<file path="src/rtl/mixer_stereo_ramp.sv">
// -----------------------------------------------------------------------------
// mixer_stereo_ramp
//   Stereo serial-audio gain stage. Left-justified serial words are
//   deserialised per channel, multiplied by a per-channel gain (unity =
//   2**(W_LEVEL-1)), clamped to the sample range, and shifted back out
//   during the same channel's slot of the following frame.
//
//   Build option: define MIXER_RAMP_EN to make the gain move one step per
//   frame toward its target instead of jumping straight to it.
//
// Ports
//   clk          system clock, all logic on its rising edge
//   rst          synchronous active-high reset
//   bclk         serial bit clock (synchronous to clk, <= clk/4)
//   lrclk        channel select, 0 = left, 1 = right
//   level_l/_r   target gain per channel (unsigned)
//   mute         forces both targets to 0
//   in           serial input data, MSB first
//   out          serial processed data
//   out_p        last processed word, parallel
//   out_p_valid  one-clk pulse when out_p updates
//   sat          one-clk pulse alongside out_p_valid when that word clamped
// -----------------------------------------------------------------------------
module mixer_stereo_ramp #(
   parameter int W_SAMPLE = 32,
   parameter int W_LEVEL  = 7
) (
   input  logic                clk,
   input  logic                rst,
   input  logic                bclk,
   input  logic                lrclk,
   input  logic [W_LEVEL-1:0]  level_l,
   input  logic [W_LEVEL-1:0]  level_r,
   input  logic                mute,
   input  logic                in,
   output logic                out,
   output logic [W_SAMPLE-1:0] out_p,
   output logic                out_p_valid,
   output logic                sat
);

   localparam int KW = $clog2(W_SAMPLE + 1);
   localparam int WP = W_SAMPLE + W_LEVEL + 1;
   localparam logic [KW-1:0] IDX_MAX = KW'(W_SAMPLE);
   localparam logic [KW-1:0] IDX_TOP = KW'(W_SAMPLE - 1);

   // Returns {saturated, word}: word * gain, arithmetic shift by W_LEVEL-1,
   // clamped to the signed sample range.
   function automatic logic [W_SAMPLE:0] scale_word(input logic [W_SAMPLE-1:0] word,
                                                    input logic [W_LEVEL-1:0]  gain);
      logic [WP-1:0]      prod;
      logic [WP-1:0]      shifted;
      logic [W_LEVEL+1:0] upper;
      logic [W_SAMPLE:0]  res;
      // Operands are extended to the product width so the truncated unsigned
      // product equals the two's-complement product.
      prod    = {{(W_LEVEL+1){word[W_SAMPLE-1]}}, word} * {{(W_SAMPLE+1){1'b0}}, gain};
      shifted = $signed(prod) >>> (W_LEVEL-1);
      upper   = shifted[WP-1:W_SAMPLE-1];
      if ((&upper) || (~|upper)) begin
         res = {1'b0, shifted[W_SAMPLE-1:0]};
      end else if (shifted[WP-1]) begin
         res = {1'b1, 1'b1, {(W_SAMPLE-1){1'b0}}};
      end else begin
         res = {1'b1, 1'b0, {(W_SAMPLE-1){1'b1}}};
      end
      return res;
   endfunction

`ifdef MIXER_RAMP_EN
   // One gain step toward the target, holding once it is reached.
   function automatic logic [W_LEVEL-1:0] ramp_step(input logic [W_LEVEL-1:0] cur,
                                                    input logic [W_LEVEL-1:0] tgt);
      logic [W_LEVEL-1:0] nxt;
      if (cur < tgt) begin
         nxt = cur + {{(W_LEVEL-1){1'b0}}, 1'b1};
      end else if (cur > tgt) begin
         nxt = cur - {{(W_LEVEL-1){1'b0}}, 1'b1};
      end else begin
         nxt = cur;
      end
      return nxt;
   endfunction
`endif

   logic                bclk_d_r, lr_prev_r, lr_seen_r, primed_r;
   logic [KW-1:0]       bit_idx_r;
   logic [W_SAMPLE-1:0] shift_r, word_l_r, word_r_r, out_p_r;
   logic [W_LEVEL-1:0]  gain_l_r, gain_r_r;
   logic                out_r, valid_r, sat_r;

   logic                bit_ev_s, slot_bd_s, frame_bd_s, scale_en_s;
   logic [W_LEVEL-1:0]  gain_end_s, tgt_l_s, tgt_r_s;
   logic [W_SAMPLE:0]   scaled_s;
   logic [KW-1:0]       cur_idx_s;
   logic [W_SAMPLE-1:0] out_word_s;

   logic                bclk_d_nx, lr_prev_nx, lr_seen_nx, primed_nx;
   logic [KW-1:0]       bit_idx_nx;
   logic [W_SAMPLE-1:0] shift_nx, word_l_nx, word_r_nx, out_p_nx;
   logic [W_LEVEL-1:0]  gain_l_nx, gain_r_nx;
   logic                out_nx, valid_nx, sat_nx;

   // Event detection and next-state computation for the whole datapath.
   always_comb begin
      bit_ev_s   = bclk & ~bclk_d_r;
      // lr_seen_r suppresses a boundary on the very first bit event after
      // reset, so the partial slot in progress at reset is never scaled.
      slot_bd_s  = bit_ev_s & lr_seen_r & (lrclk != lr_prev_r);
      frame_bd_s = slot_bd_s & ~lrclk;
      scale_en_s = slot_bd_s & primed_r;
      gain_end_s = lr_prev_r ? gain_r_r : gain_l_r;
      scaled_s   = scale_word(shift_r, gain_end_s);
      cur_idx_s  = slot_bd_s ? {KW{1'b0}} : bit_idx_r;
      out_word_s = lrclk ? word_r_r : word_l_r;
      tgt_l_s    = mute ? {W_LEVEL{1'b0}} : level_l;
      tgt_r_s    = mute ? {W_LEVEL{1'b0}} : level_r;

      bclk_d_nx  = bclk;
      lr_prev_nx = bit_ev_s ? lrclk : lr_prev_r;
      lr_seen_nx = lr_seen_r | bit_ev_s;
      primed_nx  = primed_r | slot_bd_s;

      // Deserialiser is cleared at each boundary so short slots zero-fill.
      shift_nx   = shift_r;
      bit_idx_nx = bit_idx_r;
      if (slot_bd_s) begin
         shift_nx             = {W_SAMPLE{1'b0}};
         shift_nx[W_SAMPLE-1] = in;
         bit_idx_nx           = {{(KW-1){1'b0}}, 1'b1};
      end else if (bit_ev_s && (bit_idx_r < IDX_MAX)) begin
         shift_nx[IDX_TOP - bit_idx_r] = in;
         bit_idx_nx                    = bit_idx_r + {{(KW-1){1'b0}}, 1'b1};
      end else begin
         shift_nx   = shift_r;
         bit_idx_nx = bit_idx_r;
      end

      if (bit_ev_s) begin
         out_nx = (cur_idx_s < IDX_MAX) ? out_word_s[IDX_TOP - cur_idx_s] : 1'b0;
      end else begin
         out_nx = out_r;
      end

      word_l_nx = (scale_en_s && !lr_prev_r) ? scaled_s[W_SAMPLE-1:0] : word_l_r;
      word_r_nx = (scale_en_s &&  lr_prev_r) ? scaled_s[W_SAMPLE-1:0] : word_r_r;
      out_p_nx  = scale_en_s ? scaled_s[W_SAMPLE-1:0] : out_p_r;
      valid_nx  = scale_en_s;
      sat_nx    = scale_en_s & scaled_s[W_SAMPLE];

      // The gain register changes on the same edge the ending right word is
      // scaled, so that word still uses the previous frame's gain.
`ifdef MIXER_RAMP_EN
      if (frame_bd_s) begin
         gain_l_nx = ramp_step(gain_l_r, tgt_l_s);
         gain_r_nx = ramp_step(gain_r_r, tgt_r_s);
      end else begin
         gain_l_nx = gain_l_r;
         gain_r_nx = gain_r_r;
      end
`else
      if (frame_bd_s) begin
         gain_l_nx = tgt_l_s;
         gain_r_nx = tgt_r_s;
      end else begin
         gain_l_nx = gain_l_r;
         gain_r_nx = gain_r_r;
      end
`endif
   end

   // State registers; reset takes priority over every pending update.
   always_ff @(posedge clk) begin
      if (rst) begin
         bclk_d_r  <= 1'b0;
         lr_prev_r <= 1'b0;
         lr_seen_r <= 1'b0;
         primed_r  <= 1'b0;
         bit_idx_r <= {KW{1'b0}};
         shift_r   <= {W_SAMPLE{1'b0}};
         word_l_r  <= {W_SAMPLE{1'b0}};
         word_r_r  <= {W_SAMPLE{1'b0}};
         out_p_r   <= {W_SAMPLE{1'b0}};
         gain_l_r  <= {W_LEVEL{1'b0}};
         gain_r_r  <= {W_LEVEL{1'b0}};
         out_r     <= 1'b0;
         valid_r   <= 1'b0;
         sat_r     <= 1'b0;
      end else begin
         bclk_d_r  <= bclk_d_nx;
         lr_prev_r <= lr_prev_nx;
         lr_seen_r <= lr_seen_nx;
         primed_r  <= primed_nx;
         bit_idx_r <= bit_idx_nx;
         shift_r   <= shift_nx;
         word_l_r  <= word_l_nx;
         word_r_r  <= word_r_nx;
         out_p_r   <= out_p_nx;
         gain_l_r  <= gain_l_nx;
         gain_r_r  <= gain_r_nx;
         out_r     <= out_nx;
         valid_r   <= valid_nx;
         sat_r     <= sat_nx;
      end
   end

   assign out         = out_r;
   assign out_p       = out_p_r;
   assign out_p_valid = valid_r;
   assign sat         = sat_r;

endmodule

</file>
<file path="config.mk">
export PLATFORM = ihp-sg13g2
export DESIGN_NAME = mixer_stereo_ramp
export DESIGN_NICKNAME = d
export VERILOG_FILES = /design/src/rtl/mixer_stereo_ramp.sv
export SDC_FILE = /design/constraint.sdc
export NUM_CORES = 1
export LEC_CHECK = 0
export ABC_AREA = 1
export BUFFER_PORTS_ARGS = -buffer_cell sg13g2_buf_4
export CELL_PAD_IN_SITES_DETAIL_PLACEMENT = 2
export CELL_PAD_IN_SITES_GLOBAL_PLACEMENT = 2
export CORE_ASPECT_RATIO = 0.7
export CORE_UTILIZATION = 40
export DETAILED_ROUTE_END_ITERATION = 16
export GPL_TIMING_DRIVEN = 0
export PLACE_DENSITY = 0.85
export SETUP_SLACK_MARGIN = 0.05
export SYNTH_ARGS = -nofsm -noshare
export SYNTH_HDL_FRONTEND = slang
export SYNTH_SLANG_ARGS = --single-unit
</file>
<file path="constraint.sdc">
create_clock -name clk -period 5.09 [get_ports clk]
set_input_delay 0.7635 -clock clk [delete_from_list [all_inputs] [get_ports clk]]
set_output_delay 0.7635 -clock clk [all_outputs]
set_load 0.02 [all_outputs]
</file>
==> out/summary.txt <==
synthesized flop and latch total - 155
Area growth syn-to-layout - 19.54%
warning count from the yosys run - 1
failing checks - max-fanout violations
CTS tree - done
DRC - 0
pwr dens - 119.7 nW/µm²
CP Class - flop to flop
Syn Inst Count - 2574
startpoint types - flop
total clock sinks - 155
dominant synthesized flop cell - dfrbpq_1
required time worst endpoint - 5.27 ns
f_max - 0.2063 GHz
most common cell in the netlist - nand2_1
largest net degree at the start of global routing - 17
Routed WL per cell - 33.48 µm
Avg Inst Size Synth - 11.83 µm²
Hold Vio Cnt, Final - 0
worst ir drop on vdd - 6736 µV
Final Setup Violations - 0
Routed Antenna Nets - 0
hold path depth - 2
crit-path max cell delay - 0.23 ns
max-fanout violation count - 1
mux share of post-synthesis cell area - 0%
first drt pass iteration count - 5
worst hold path type - flop to flop
drt initial violations - 1133
slowest cell on the critical path - dfrbpq_2
Max clock buf depth - 3
aggregate global routing overflow - 0
Die Span Y - 265.9 µm
share of layout cells above drive strength 1 - 17.83%
via count - 18210
P_leak - 2525 nW
first-pass GRT wire length - 142400 µm
Well Taps - 0
reg2reg path depth - 58
clock skew - 0.02595 ns
final std cell area, no fill - 36410 µm²
overall routed net length - 100400 µm
Critical Path Most Common Cell - nand2_2
NumNets Final - 3017
WP data arrival - 5.03 ns
DPL Wire Length - 71890 µm
worst skew pair latency - 0.30 ns
drt via density - 6.068
Slew headroom - 80.51%
PnR Total Power - 4.359 mW
simple-gate area share of the yosys netlist - 35.84%
H-tree Lvls - 5
# IOs - 55
die area - 97000 µm²
largest family of logic cells by synthesized area - simple AND/OR/NAND/NOR gates
root buffer cell - buf_16
Post-DP Area - 32940 µm²
Worst Setup End Kind - flop
period utilisation layout - 95.22%
Netlist cell types - 37
Slew @ Worst Pin - 0.4887 ns
Row Count - 60
complex-gate fraction of the synthesized area - 14.46%
XOR/XNOR share of the synthesized area - 14.96%
top post-synthesis cells by area - dfrbpq_1 25%, xnor2_1 8.2%, a21oi_1 8.0%
worst hold margin - 0.3007 ns
Seq/Total Area, Yosys - 24.93%
Starting Density - 40.79%
buffers added on ports - 51
fin worst setup slack - 0.2434 ns
GRT Overall Usage - 12.71%
pre-CTS setup slack - -0.7176 ns
status - finished, violations left
vias in the first global route - 18990
total CTS buffers - 49
MaxCap Viol Count - 0
Inserted Diodes - 0
crit-path max FO - 8
Clock Pin Slew Worst Setup and Hold Paths - 0.02 ns
Core Box Area - 74680 µm²
Slew Viols, Final - 0
initial antenna violation count - 0
Die Width - 364.8 µm
area leader, netlist - dfrbpq_1
synthesized area - 30460 µm²
setup TNS - 0 ns
post-synth top area share - 24.93%
most frequent cells after synthesis - 310 x nand2_1, 288 x nor2_1, 278 x inv_1, 267 x a21oi_1, 182 x nor2b_2
fin crit period - 4.847 ns
gpl congestion - 0.4435
-- logic make-up after synthesis --
group	Yosys count
other	1
XOR/XNOR	314
AO/OA/AOI/OAI	465
AND/OR/NAND/NOR	1219
flip-flops	155
buffers and inverters	420
-- flip-flops by register name, summed over array words and instances, names as in the netlist --
signal	cells
out_p	32
shift_r	32
word_l_r	32
word_r_r	32
gain_l_r	7
gain_r_r	7
bit_idx_r	6
bclk_d_r	1
lr_prev_r	1
lr_seen_r	1
out	1
out_p_valid	1
primed_r	1
sat	1
-- report_power, final --
group	switching [mW]	total, mW	internal, mW
Clock	0.617	2.02	1.40
Sequential	0.00408	1.67	1.66
Combinational	0.424	0.674	0.249
Total	1.05	4.36	3.31
-- cell type report --
class	instances	area (µm²)
Fill cell	5131	38270
Multi-Input combinational cell	1998	20080
Sequential cell	155	7595
Timing Repair Buffer	218	2337
Clock buffer	49	2223
Inverter	285	1606
Buffer	135	1419
Tie cell	155	1125
Clock inverter	5	27.22
-- cells in the final DEF, fill, tap and decap left out, types with 141 or more instances in the layout --
| master | count |
|---|---|
| nand2_1 | 280 |
| buf_1 | 234 |
| tiehi | 155 |
| xor2_1 | 141 |
| o21ai_1 | 144 |
| inv_1 | 283 |
| a21oi_1 | 265 |
| dfrbpq_1 | 154 |
| nor2_1 | 271 |
| xnor2_1 | 173 |
| nor2b_2 | 184 |
-- per-stage QoR --
stage | cells | util [%]
after floorplan | 2728 | -
after global placement | 2779 | 43.28
after detailed placement | 2865 | 44.11
after CTS | 2937 | 47.48
after global routing | 3000 | 48.76
final | 3000 | 48.76
-- per-layer routing --
metal | vias to the layer above | routed length, µm | GRT usage [%] | share of wire [%]
Metal5 | - | 32 | 0 | 0.032
Metal4 | 6 | 4202 | 0.3317 | 4.2
Metal3 | 497 | 44190 | 21.02 | 44
Metal2 | 8817 | 52020 | 30.41 | 52
Metal1 | 8885 | - | - | -
-- final timing paths --
path / endpoint / slack (ns) / startpoint
min reg2reg: gain_r_r[1]$_SDFFE_PP0P_ / 0.30 / gain_r_r[1]$_SDFFE_PP0P_
min: gain_r_r[1]$_SDFFE_PP0P_ / 0.30 / gain_r_r[1]$_SDFFE_PP0P_
max reg2reg: word_l_r[9]$_SDFFE_PP0P_ / 0.24 / lr_prev_r$_SDFFE_PP0P_
max: word_l_r[9]$_SDFFE_PP0P_ / 0.24 / lr_prev_r$_SDFFE_PP0P_
-- timing repair --
action                                  4_1_cts  5_1_grt
pin swaps                                    19       86
endpoints found under the setup margin       94       93
hold buffers                                  0        0
setup buffers                                18       63
resized for setup                            22       98
-- critical path: cells and delay by family, from the launching register on --
kind	cells	cell delay, ns
and+or+nand+nor	43	2.89
buffers and inverters	12	1.11
xor gates and xnor gates	2	0.38
DFF	1	0.23
AOI/OAI and AO/OA	1	0.10
Power figures use the tool's default switching activity.
